`config.mk`:
```
export PLATFORM = asap7
export DESIGN_NAME = mem_port_arbiter
export DESIGN_NICKNAME = d
export VERILOG_FILES = /design/src/rtl/mem_port_arbiter.sv
export SDC_FILE = /design/constraint.sdc
export NUM_CORES = 1
export LEC_CHECK = 0
export BUFFER_PORTS_ARGS = -buffer_cell BUFx4_ASAP7_75t_R
export CORE_AREA = 2 2 23.1 23.3
export CORNER = WC
export CTS_CLUSTER_SIZE = 12
export DETAILED_ROUTE_END_ITERATION = 16
export DIE_AREA = 0 0 25.1 25.3
export GPL_ROUTABILITY_DRIVEN = 0
export PLACE_DENSITY_LB_ADDON = 0.08
export SLEW_MARGIN = 30
export SYNTH_ARGS = -nofsm -noshare
export SYNTH_HDL_FRONTEND = slang
export SYNTH_SLANG_ARGS = --single-unit
```
`constraint.sdc`:
```
# times in ps, capacitances in fF
create_clock -name clk -period 490 [get_ports clk]
set_clock_uncertainty 10 [all_clocks]
set_input_delay 98 -clock clk [delete_from_list [all_inputs] [get_ports clk]]
set_output_delay 98 -clock clk [all_outputs]
set_load 0.5 [all_outputs]
```
`src/rtl/mem_port_arbiter.sv`:
```
// mem_port_arbiter: shares one single-port memory between fetch and data stages.
// Data wins ties unless fetch has waited STARVE_MAX data grants.
module mem_port_arbiter #(
    parameter int ADDR_W     = 32,
    parameter int DATA_W     = 32,
    parameter int STARVE_MAX = 4
) (
    input  logic              clk,
    input  logic              rst,
    input  logic              if_req,
    input  logic [ADDR_W-1:0] if_addr,
    output logic [DATA_W-1:0] if_rdata,
    output logic              if_done,
    input  logic              dm_req,
    input  logic              dm_we,
    input  logic [ADDR_W-1:0] dm_addr,
    input  logic [DATA_W-1:0] dm_wdata,
    output logic [DATA_W-1:0] dm_rdata,
    output logic              dm_done,
    output logic              mem_req,
    output logic              mem_we,
    output logic [ADDR_W-1:0] mem_addr,
    output logic [DATA_W-1:0] mem_wdata,
    input  logic              mem_ack,
    input  logic [DATA_W-1:0] mem_rdata,
    output logic              stall_if,
    output logic              stall_dm,
    output logic              owner
);
    typedef enum logic [1:0] {IDLE, BUSY, RESP} state_t;
    localparam logic [3:0] STARVE_LIM = 4'(STARVE_MAX);
    state_t state, stateNext;
    logic [3:0] starveCnt;
    logic grantDm, grantIf, idleGrant;
    assign grantDm   = dm_req & (~if_req | (starveCnt != STARVE_LIM));
    assign grantIf   = if_req & ~grantDm;
    assign idleGrant = (state == IDLE) & (grantDm | grantIf);
    always_comb begin
        stateNext = state;
        if (idleGrant)
            stateNext = BUSY;
        else if (state == BUSY && mem_ack)
            stateNext = RESP;
        else if (state == RESP)
            stateNext = IDLE;
    end
    always_ff @(posedge clk or negedge rst) begin
        if (!rst) begin
            state     <= IDLE;
            starveCnt <= '0;
            owner     <= 1'b0;
            mem_we    <= 1'b0;
            mem_addr  <= '0;
            mem_wdata <= '0;
            if_rdata  <= '0;
            dm_rdata  <= '0;
        end else begin
            state <= stateNext;
            if (idleGrant) begin
                owner     <= grantDm;
                mem_addr  <= grantDm ? dm_addr : if_addr;
                mem_we    <= grantDm & dm_we;
                mem_wdata <= grantDm ? dm_wdata : '0;
                starveCnt <= grantIf ? '0 : (if_req && starveCnt != STARVE_LIM) ? starveCnt + 4'd1 : starveCnt;
            end
            // stores leave the owner's read register untouched
            if (state == BUSY && mem_ack && !mem_we) begin
                if (owner)
                    dm_rdata <= mem_rdata;
                else
                    if_rdata <= mem_rdata;
            end
        end
    end
    assign mem_req  = state == BUSY;
    assign if_done  = (state == RESP) & ~owner;
    assign dm_done  = (state == RESP) & owner;
    assign stall_if = if_req & ~if_done;
    assign stall_dm = dm_req & ~dm_done;
endmodule

```
* Word-level counts from Yosys, hierarchy flattened *
Index checks and enable logic that the tools add are counted.

storage, ports and cells
  register bits = 136
  word-level logic and storage cells = 44

cells by class
  add/sub/neg operators = 1
  eq/ne operators = 3
  mux-type cells = 7
  bitwise logic cells = 15
  reductions and logical operators = 10

operator list
  operator                                                number
  two-way mux 32 bit                                      2
  bitwise AND 1 bit                                       8
  two-way mux 4 bit                                       2
  two-way mux 2 bit                                       3
  AND reduction 2 bit                                     3
  NOT 1 bit                                               5
  adder 4 x 1 -> 4 bit (second input constant)            1
  inequality test 4 x 3 -> 1 bit (second input constant)  1
  logical AND 1 bit                                       3
  nonzero test 3 bit                                      1
  equality test 2 x 1 -> 1 bit (second input constant)    1
  equality test 2 bit (second input constant)             1
  zero test 2 bit                                         1
  bitwise OR 1 bit                                        2
  nonzero test 2 bit                                      1
  zero test 1 bit                                         1

* Depth between registers and ports, before layout *
Gate-level depths: netlist of run 1.

  word-level depth = 8
  mapped depth = 7
  mapped depth without buffers = 3

* Worst setup path before layout of run 1 *
No wires, ideal clock.

  path kind = in2reg
  from = input dm_req
  to = register mem_addr[30]
  arrival time = 333.2 ps
  slack = 111.0 ps
  stages on the path = 7
  cell sequence = BUFx3 -> OA211x2 -> BUFx6f -> BUFx6f -> BUFx3 -> NOR2x1 -> AO221x1

on the way
  longest elaborated chain between the ends = 5

ends and longest elaborated chain
  what                  line  RTL
  from (decl)           14    input logic dm_req,
  bitwise AND 1 bit *   35    assign grantDm = dm_req & (~if_req | (starveCnt != STARVE_LIM));
  NOT 1 bit             36    assign grantIf = if_req & ~grantDm;
  bitwise AND 1 bit     36
  bitwise OR 1 bit      37    assign idleGrant = (state == IDLE) & (grantDm | grantIf);
  bitwise AND 1 bit     37
  to (signal assigned)  61    mem_addr <= grantDm ? dm_addr : if_addr;
  to (decl)             22    output logic [ADDR_W-1:0] mem_addr,

Mark *: on every way between the ends. The rest lies on a longest branch, timed or not.
A chain may end at the register's enable or synchronous reset.

* Final worst setup path of run 1 *
  from = register state[0]
  to = output mem_req

on the way
  longest elaborated chain between the ends = 1

ends and longest elaborated chain
  what                          line  RTL
  from (decl)                   32    state_t state, stateNext;
  from (signal assigned)        58    state <= stateNext;
  equality test 2 x 1 -> 1 bit  75    assign mem_req = state == BUSY;
  to (decl)                     20    output logic mem_req,

Every way passes these cells.

==> results of run 1 <==
state kept, by name (all words and copies together) (netlist names):
name	cells
state	2
mem_wdata	32
if_rdata	32
mem_addr	32
owner	1
starveCnt	4
mem_we	1
dm_rdata	32
power groups by stage:
stage | registers [mW] | clock network (mW) | logic (mW)
5_1_grt | 0.483 | 0.275 | 0.818
4_1_cts | 0.477 | 0.266 | 0.782
2_1_floorplan | 0.473 | 0 | 0.523
3_5_place_dp | 0.483 | 0 | 0.774
6_report | 0.476 | 0.260 | 0.765
3_3_place_gp | 0.484 | 0 | 0.767
final cells by class:
| class | instances | area, um2 | share of cell area [%] |
|---|---|---|---|
| timing repair buffer | 308 | 31.45 | 21.49 |
| clock buffer | 27 | 4.695 | 3.209 |
| tie | 136 | 5.949 | 4.066 |
| multi-input combinational | 389 | 41.60 | 28.43 |
| inverter | 139 | 6.124 | 4.185 |
| tap | 156 | 4.549 | 3.109 |
| clock inverter | 5 | 0.3937 | 0.2691 |
| sequential | 136 | 51.55 | 35.24 |
tightest hold or removal path: stages:
cell	delay [ps]
BUFx4	35
NAND2x1	13
AO21x1	29
what timing repair did:
item                                    in CTS  in global routing
setup buffers                                3                  1
endpoints found under the hold margin       44                  0
hold buffers                                 2                  0
gates cloned                                 0                  0
endpoints found under the setup margin       5                  4
metrics by stage:
stage               worst slack [ps]  instance area [um2]  hold slack, ps
floorplan                      111.0                115.3           59.75
global placement               40.76                140.1           89.56
detailed placement             35.03                140.3           89.70
CTS                            3.045                145.9           8.146
global route                  -6.850                146.3           6.381
finish                         13.96                146.3           16.41
cells by family after synthesis:
| kind of cell | count (synthesis) | share of synthesized area, % |
|---|---|---|
| AOI/OAI and AO/OA | 173 | 18.38 |
| DFF | 136 | 47.14 |
| and+or+nand+nor | 216 | 19.64 |
| other | 1 | 0.03999 |
| buffers and inverters | 262 | 14.80 |
layout by cell type, fill, tap and decap left out, types with 35 or more instances in the layout:
cell / instances
AND2x2: 36
AND4x1: 35
AO32x1: 65
BUFx4: 268
DFFASRHQNx1: 136
INVx1: 136
NOR2x1: 37
OA21x2: 65
OR5x1: 64
TIEHIx1: 136
final timing paths:
check,start,endpoint,slack (ps),cells past startpoint
setup / recovery,state[0],mem_req,14,3
hold / removal,mem_ack,state[0],16,3
setup reg to reg,state[0],mem_wdata[28],35,5
hold reg to reg,mem_wdata[1],mem_wdata[1],89,2
max in group asynchronous,rst,mem_addr[9],385,3
min in group asynchronous,rst,state[1],17,3
per-layer routing:
layer,track usage (%),up-vias,routed length [um]
M1,-,3333,-
M2,14.65,5164,1450
M3,12.06,521,1617
M4,4.077,185,412
M5,3.954,0,315
M6,0,0,0
M7,0,-,0
==> results.toml, run 1 <==
[clock_tree]
clkLatencyLatePin_ps = 128
cts_made_buffers = 17
cts_sinks = 136
clk_pin_slew_worst_paths_ps = 22
htreeDepth = 4
cts_tree = "done"
cts-root-buf = "BUFx4"
cts_buffer_depth = 2

[detailed_routing]
wl_per_cell_um = 2.928
drt_wl_total_um = 3795
antenna_left = 0
dr.pass1.iters = 4
drc_errors = 0
first_iter_violations = 194
num_vias = 9203
via_per_inst = 7.101

[sta]
period_minus_slack_ps = 476.0
worst_slew_pin_slew_ps = 216.6
final_hold_viol_count = 0
drv_slew = 0
setup_tns_ps = 0
max_freq_mhz = 2101
rsz0062_at_grt = "yes"
fin_crit_sh_pct = 97.15
setup_violations = 0
maxSlewHeadroom_pct = 32.32

[final_layout]
syn_to_final_growth_pct = 33.78
final_util_pct = 33.07
fillers = 2244
nNetsFinal = 1261
final_cells = 1296
antennaDiodeCount = 0
layout-drive-gt1-share_pct = 39.21

[worst_setup_path]
endpoint_kind = "primary output"
cp.required_ps = 382
crit_fanout = 6
worstSetupPathType = "reg2out"
cp_slowest_cell = "DFFASRHQNx1"
cp_num_buf_inv = 2
start_kind = "register"
worstPathCellList = "INVx1 -> AND2x2 -> BUFx4"
cp.arrival_ps = 368
cp_slowest_stage_delay_ps = 116
critPathTopFamily = "flip-flops"

[yosys]
avgSynthCellArea_um2 = 0.1388
yosys.area.top_type_share_pct = 47.14
syn_area_um2 = 109.4
synth_area_leaders = "DFFASRHQNx1 (47%), BUFx2 (7.0%), AO32x1 (6.9%)"
synth_most_common_cell = "INVx1"
synth_cell_types = 24
synth_top_cell_by_area = "DFFASRHQNx1"
yosys_register_bits = 136
synthFlopType = "DFFASRHQNx1"
async_reset_ff_share_pct = 100.0
syn_inst = 788
yosysSeqAreaShare_pct = 47.14
ys.warnings.count = 1
yosys-top-cells-count = "INVx1 (139), DFFASRHQNx1 (136), BUFx2 (105), AO32x1 (65), OA21x2 (65)"

[grt]
grt_pass1_wl_um = 5409
overflow = 0
grt_max_degree = 65
grt_util_all_layers_pct = 6.977
grt_pass1_vias = 8191

[die]
die_w_um = 25.10
num_rows = 78
die-area_um2 = 635.0
core_um2 = 442.4
start_util_pct = 24.72
fp.dieH_um = 25.30
ios = 269

[power_and_ir_drop]
p_int_uw = 993.4
p_switching_uw = 506.0
total_power_mw = 1.501
clockPowerShare_pct = 17.3
p_per_area_nw_per_um2 = 10260
leakage_nw = 1488
seqPwrFrac_pct = 31.7
comb_power_share_pct = 51.0
ir_drop_mv = 2.442
swShare_pct = 33.71

[outcome]
status = "finished clean"

[run]
max_cap_violations = 0

[placed_design]
port_buffers = 268
hpwl_um = 2665
dp.cells = 1256

[worst_hold_path]
hp-class = "in2reg"
No activity file was read; power rests on OpenSTA's default activity.
==> run 2, diff against run 1 <==
==> constraint.sdc (replaced) <==
# times in ps, capacitances in fF
create_clock -name clk -period 490 [get_ports clk]
set_clock_uncertainty 10 [all_clocks]
set_input_delay 24.5 -clock clk [delete_from_list [all_inputs] [get_ports clk]]
set_output_delay 24.5 -clock clk [all_outputs]
set_load 0.5 [all_outputs]
==> results.toml, run 2 (same netlist as run 1, synthesis figures left out) <==
[final_layout]
layout_common_cells = "BUFx2 (386), BUFx4 (270), INVx1 (136), DFFASRHQNx1 (136), TIEHIx1 (136)"
final_util_pct = 39.10
final_area_um2 = 173.0
final_common_cell = "BUFx2"
nNetsFinal = 1628
fillers = 2320
final_cells = 1663
antennaDiodeCount = 0
layout-drive-gt1-share_pct = 54.01
syn_to_final_growth_pct = 58.18

[worst_setup_path]
cp.required_ps = 604
endpoint_kind = "register"
startpoint = "state[0]"
reg2reg_slack_ps = 13
r2r-start = "state[0]"
crit_fanout = 30
r2r_end = "mem_addr[19]"
r2r_cells = 7
cp.arrival_ps = 591
worstSetupPathType = "reg2reg"
start_kind = "register"

[worst_hold_path]
hp-class = "in2reg"
hp-start = "dm_req"
holdPathEnd = "starveCnt[1]"
holdPathStages = 4

[die]
num_rows = 78
start_util_pct = 24.72
die_w_um = 25.10
die-area_um2 = 635.0
core_um2 = 442.4
ios = 269
fp.dieH_um = 25.30

[sta]
final_hold_viol_count = 0
drv_slew = 0
fin_crit_sh_pct = 97.33
rsz0062_at_grt = "no"
maxSlewHeadroom_pct = 35.74
max_freq_mhz = 2097
whs_ps = 12.29
setup_tns_ps = 0
finalWorstSetupSlack_ps = 13.09
worst_slew_pin_slew_ps = 205.6
period_minus_slack_ps = 476.9
setup_violations = 0

[placed_design]
hpwl_um = 2598
dp.cells = 1253
port_buffers = 268
postPlaceCellArea_um2 = 139.7
dp_slack_ps = 67.37

[detailed_routing]
wl_m3_um = 1842
antenna_left = 0
wl_m4_um = 409
num_vias = 11020
drc_errors = 0
via_per_inst = 6.625
drt_wl_total_um = 4041
m2Wirelength_um = 1540
wl_per_cell_um = 2.430
dr.pass1.iters = 4
first_iter_violations = 240

[clock_tree]
clkLatencyLatePin_ps = 133
clk_pin_slew_worst_paths_ps = 24
htreeDepth = 4
cts_buffer_depth = 2
cts-root-buf = "BUFx4"
cts_sinks = 136
cts_tree = "done"
cts_made_buffers = 17

[grt]
grt_pass1_wl_um = 5766
grt_max_degree = 66
overflow = 0
grt_pass1_vias = 9426
grt_util_all_layers_pct = 7.390

[power_and_ir_drop]
leakage_nw = 1892
ir_drop_mv = 2.802
total_power_mw = 1.596
p_per_area_nw_per_um2 = 9225

[run]
max_cap_violations = 0

[outcome]
status = "finished clean"
run 2: cell types whose count changed in the layout (fill, tap and decap cells not counted), sizes merged:
cell	before	now
INV	144	147
BUF	335	699
run 2: how the worst max path moves through the flow:
stage / end
finish: mem_addr[19]
CTS: stall_dm
detailed placement: if_rdata[9]
floorplan: mem_addr[30]
global route: stall_if
global placement: stall_dm
run 2: cell type report:
| cell class | instances | area (um2) | share of cell area (%) |
|---|---|---|---|
| Tie cell | 136 | 5.949 | 3.439 |
| Multi-Input combinational cell | 389 | 41.60 | 24.05 |
| Tap cell | 156 | 4.549 | 2.630 |
| Timing Repair Buffer | 675 | 58.12 | 33.59 |
| Sequential cell | 136 | 51.55 | 29.80 |
| Clock buffer | 24 | 4.374 | 2.528 |
| Inverter | 139 | 6.124 | 3.540 |
| Clock inverter | 8 | 0.7290 | 0.4214 |
run 2: critical path, cell delays in order (launching register included):
cell,delay (ps)
DFFASRHQNx1,100
BUFx2,54
OA211x2,85
BUFx5,70
AND3x1,39
BUFx2,28
AO221x1,41
BUFx2,30
run 2: what timing repair did:
action / 4_1_cts / 5_1_grt
setup endpoints to repair: 5 / 2
hold buffers: 259 / 114
endpoints found under the hold margin: 239 / 76
setup buffers: 1 / 2
cloned: 1 / 1
run 2: routing by layer:
metal | up-vias | global-route usage, % | share of wire [%]
M7 | - | 0 | 0
M6 | 0 | 0 | 0
M5 | 0 | 3.731 | 6.2
M4 | 192 | 4.328 | 10
M3 | 633 | 13.10 | 46
M2 | 6125 | 15.53 | 38
M1 | 4067 | - | -
run 2: where the power goes:
part	switching (mW)	internal [mW]	total (mW)
combinational	0.377	0.479	0.857
clock	0.114	0.150	0.264
sequential	0.0499	0.424	0.475
total	0.541	1.05	1.60
==> run 3, diff against run 2 <==
- CELL_PAD_IN_SITES_DETAIL_PLACEMENT: default -> 0
- CELL_PAD_IN_SITES_GLOBAL_PLACEMENT: default -> 2
==> results.toml, run 3 (same netlist as run 1, synthesis figures left out) <==
[run]
max_cap_violations = 0

[grt]
grt_max_degree = 65
grt_util_all_layers_pct = 7.513
grt_pass1_wl_um = 5805
grt_pass1_vias = 9337
overflow = 0

[power_and_ir_drop]
comb_power_share_pct = 52.8
leakage_nw = 1891
p_per_area_nw_per_um2 = 9324
swShare_pct = 33.23
ir_drop_mv = 2.791
seqPwrFrac_pct = 29.5
p_switching_uw = 534.2
clockPowerShare_pct = 17.7
p_int_mw = 1.072

[final_layout]
layout-drive-gt1-share_pct = 53.39
final_cells = 1645
final_area_um2 = 172.4
final_common_cell = "BUFx2"
syn_to_final_growth_pct = 57.66
antennaDiodeCount = 0
layout_common_cells = "BUFx2 (368), BUFx4 (270), INVx1 (136), DFFASRHQNx1 (136), TIEHIx1 (136)"
nNetsFinal = 1610

[die]
die_w_um = 25.10
die-area_um2 = 635.0
core_um2 = 442.4
ios = 269
fp.dieH_um = 25.30
start_util_pct = 24.72
num_rows = 78

[detailed_routing]
wl_m3_um = 1880
antenna_left = 0
drc_errors = 0
dr.pass1.iters = 4
m2Wirelength_um = 1540
wl_per_cell_um = 2.503
drt_wl_total_um = 4118
via_per_inst = 6.604
num_vias = 10860
first_iter_violations = 241
wl_m4_um = 431

[worst_setup_path]
cp.depth = 7
worstSetupPathType = "reg2reg"
start_kind = "register"
cp.arrival_ps = 561
crit_fanout = 16
endpoint_kind = "register"
cp.required_ps = 581
path_common_cell = "BUFx2"
critPathTopFamily = "buffers and inverters"
cp_slowest_cell = "DFFASRHQNx1"
cp_num_buf_inv = 4
r2r_cells = 7
worstPathCellList = "BUFx2 -> OA211x2 -> BUFx6f -> AND3x1 -> BUFx2 -> AO221x1 -> BUFx2"
cp_slowest_stage_delay_ps = 93

[sta]
worst_slew_pin_slew_ps = 213.4
period_minus_slack_ps = 470.9
maxSlewHeadroom_pct = 33.30
setup_violations = 0
finalWorstSetupSlack_ps = 19.12
final_hold_viol_count = 0
max_freq_mhz = 2124
fin_crit_sh_pct = 96.10
setup_tns_ps = 0
drv_slew = 0
whs_ps = 11.35

[clock_tree]
clk_pin_slew_worst_paths_ps = 23
cts_buffer_depth = 2
clkLatencyLatePin_ps = 132
cts_tree = "done"
htreeDepth = 4
cts-root-buf = "BUFx4"
cts_made_buffers = 17
cts_sinks = 136

[placed_design]
dp.cells = 1257
dp_slack_ps = 71.18
hpwl_um = 2703
port_buffers = 268
postPlaceCellArea_um2 = 140.3

[worst_hold_path]
holdPathStages = 4
hp-class = "in2reg"

[outcome]
status = "finished clean"
[run 3: repair_timing]
item	4_1_cts	5_1_grt
cloned	1	1
pin swaps	0	1
hold buffers	259	89
endpoints found under the setup margin	4	3
setup buffers	1	5
endpoints found under the hold margin	234	66
[run 3: cell type report]
| type | count | area (um2) |
|---|---|---|
| Timing Repair Buffer | 657 | 57.05 |
| Clock inverter | 3 | 0.2624 |
| Multi-Input combinational cell | 389 | 41.58 |
| Clock buffer | 29 | 5.351 |
| Tie cell | 136 | 5.949 |
| Inverter | 139 | 6.124 |
| Fill cell | 2439 | 270.0 |
| Tap cell | 156 | 4.549 |
| Sequential cell | 136 | 51.55 |
[run 3: final timing paths]
check	start	to	slack, ps
max in group asynchronous	rst	mem_wdata[26]	345
max reg2reg	state[0]	mem_addr[3]	19
min reg2reg	mem_wdata[29]	mem_wdata[29]	90
min in group asynchronous	rst	mem_addr[25]	25
min	dm_req	mem_wdata[7]	11
max	state[0]	mem_addr[3]	19
[run 3: power by group through the flow]
stage	logic, mW	clock network (mW)	registers, mW
2_1_floorplan	0.523	0	0.473
4_1_cts	0.842	0.290	0.475
6_report	0.849	0.284	0.475
3_5_place_dp	0.778	0	0.480
3_3_place_gp	0.779	0	0.481
5_1_grt	0.902	0.301	0.480
[run 3: worst min-delay path: cells and delay by family]
family	cells	cell delay, ps
buffers and inverters	3	107
AO/OA/AOI/OAI	1	42
[run 3: metal layers]
| layer | up-vias | part of all wire [%] | track usage, % |
|---|---|---|---|
| M1 | 4031 | - | - |
| M2 | 6005 | 37 | 14.99 |
| M3 | 634 | 46 | 13.78 |
| M4 | 194 | 10 | 4.818 |
| M5 | 0 | 6.4 | 3.632 |
| M6 | 0 | 0 | 0 |
| M7 | - | 0 | 0 |
[run 3: stage by stage]
| step | power (mW) | utilization [%] |
|---|---|---|
| after CTS | 1.606 | 37.38 |
| after global routing | 1.683 | 38.98 |
| after global placement | 1.259 | 31.72 |
| after floorplan | 0.9953 | - |
| after detailed placement | 1.258 | 31.72 |
| final | 1.608 | 38.98 |
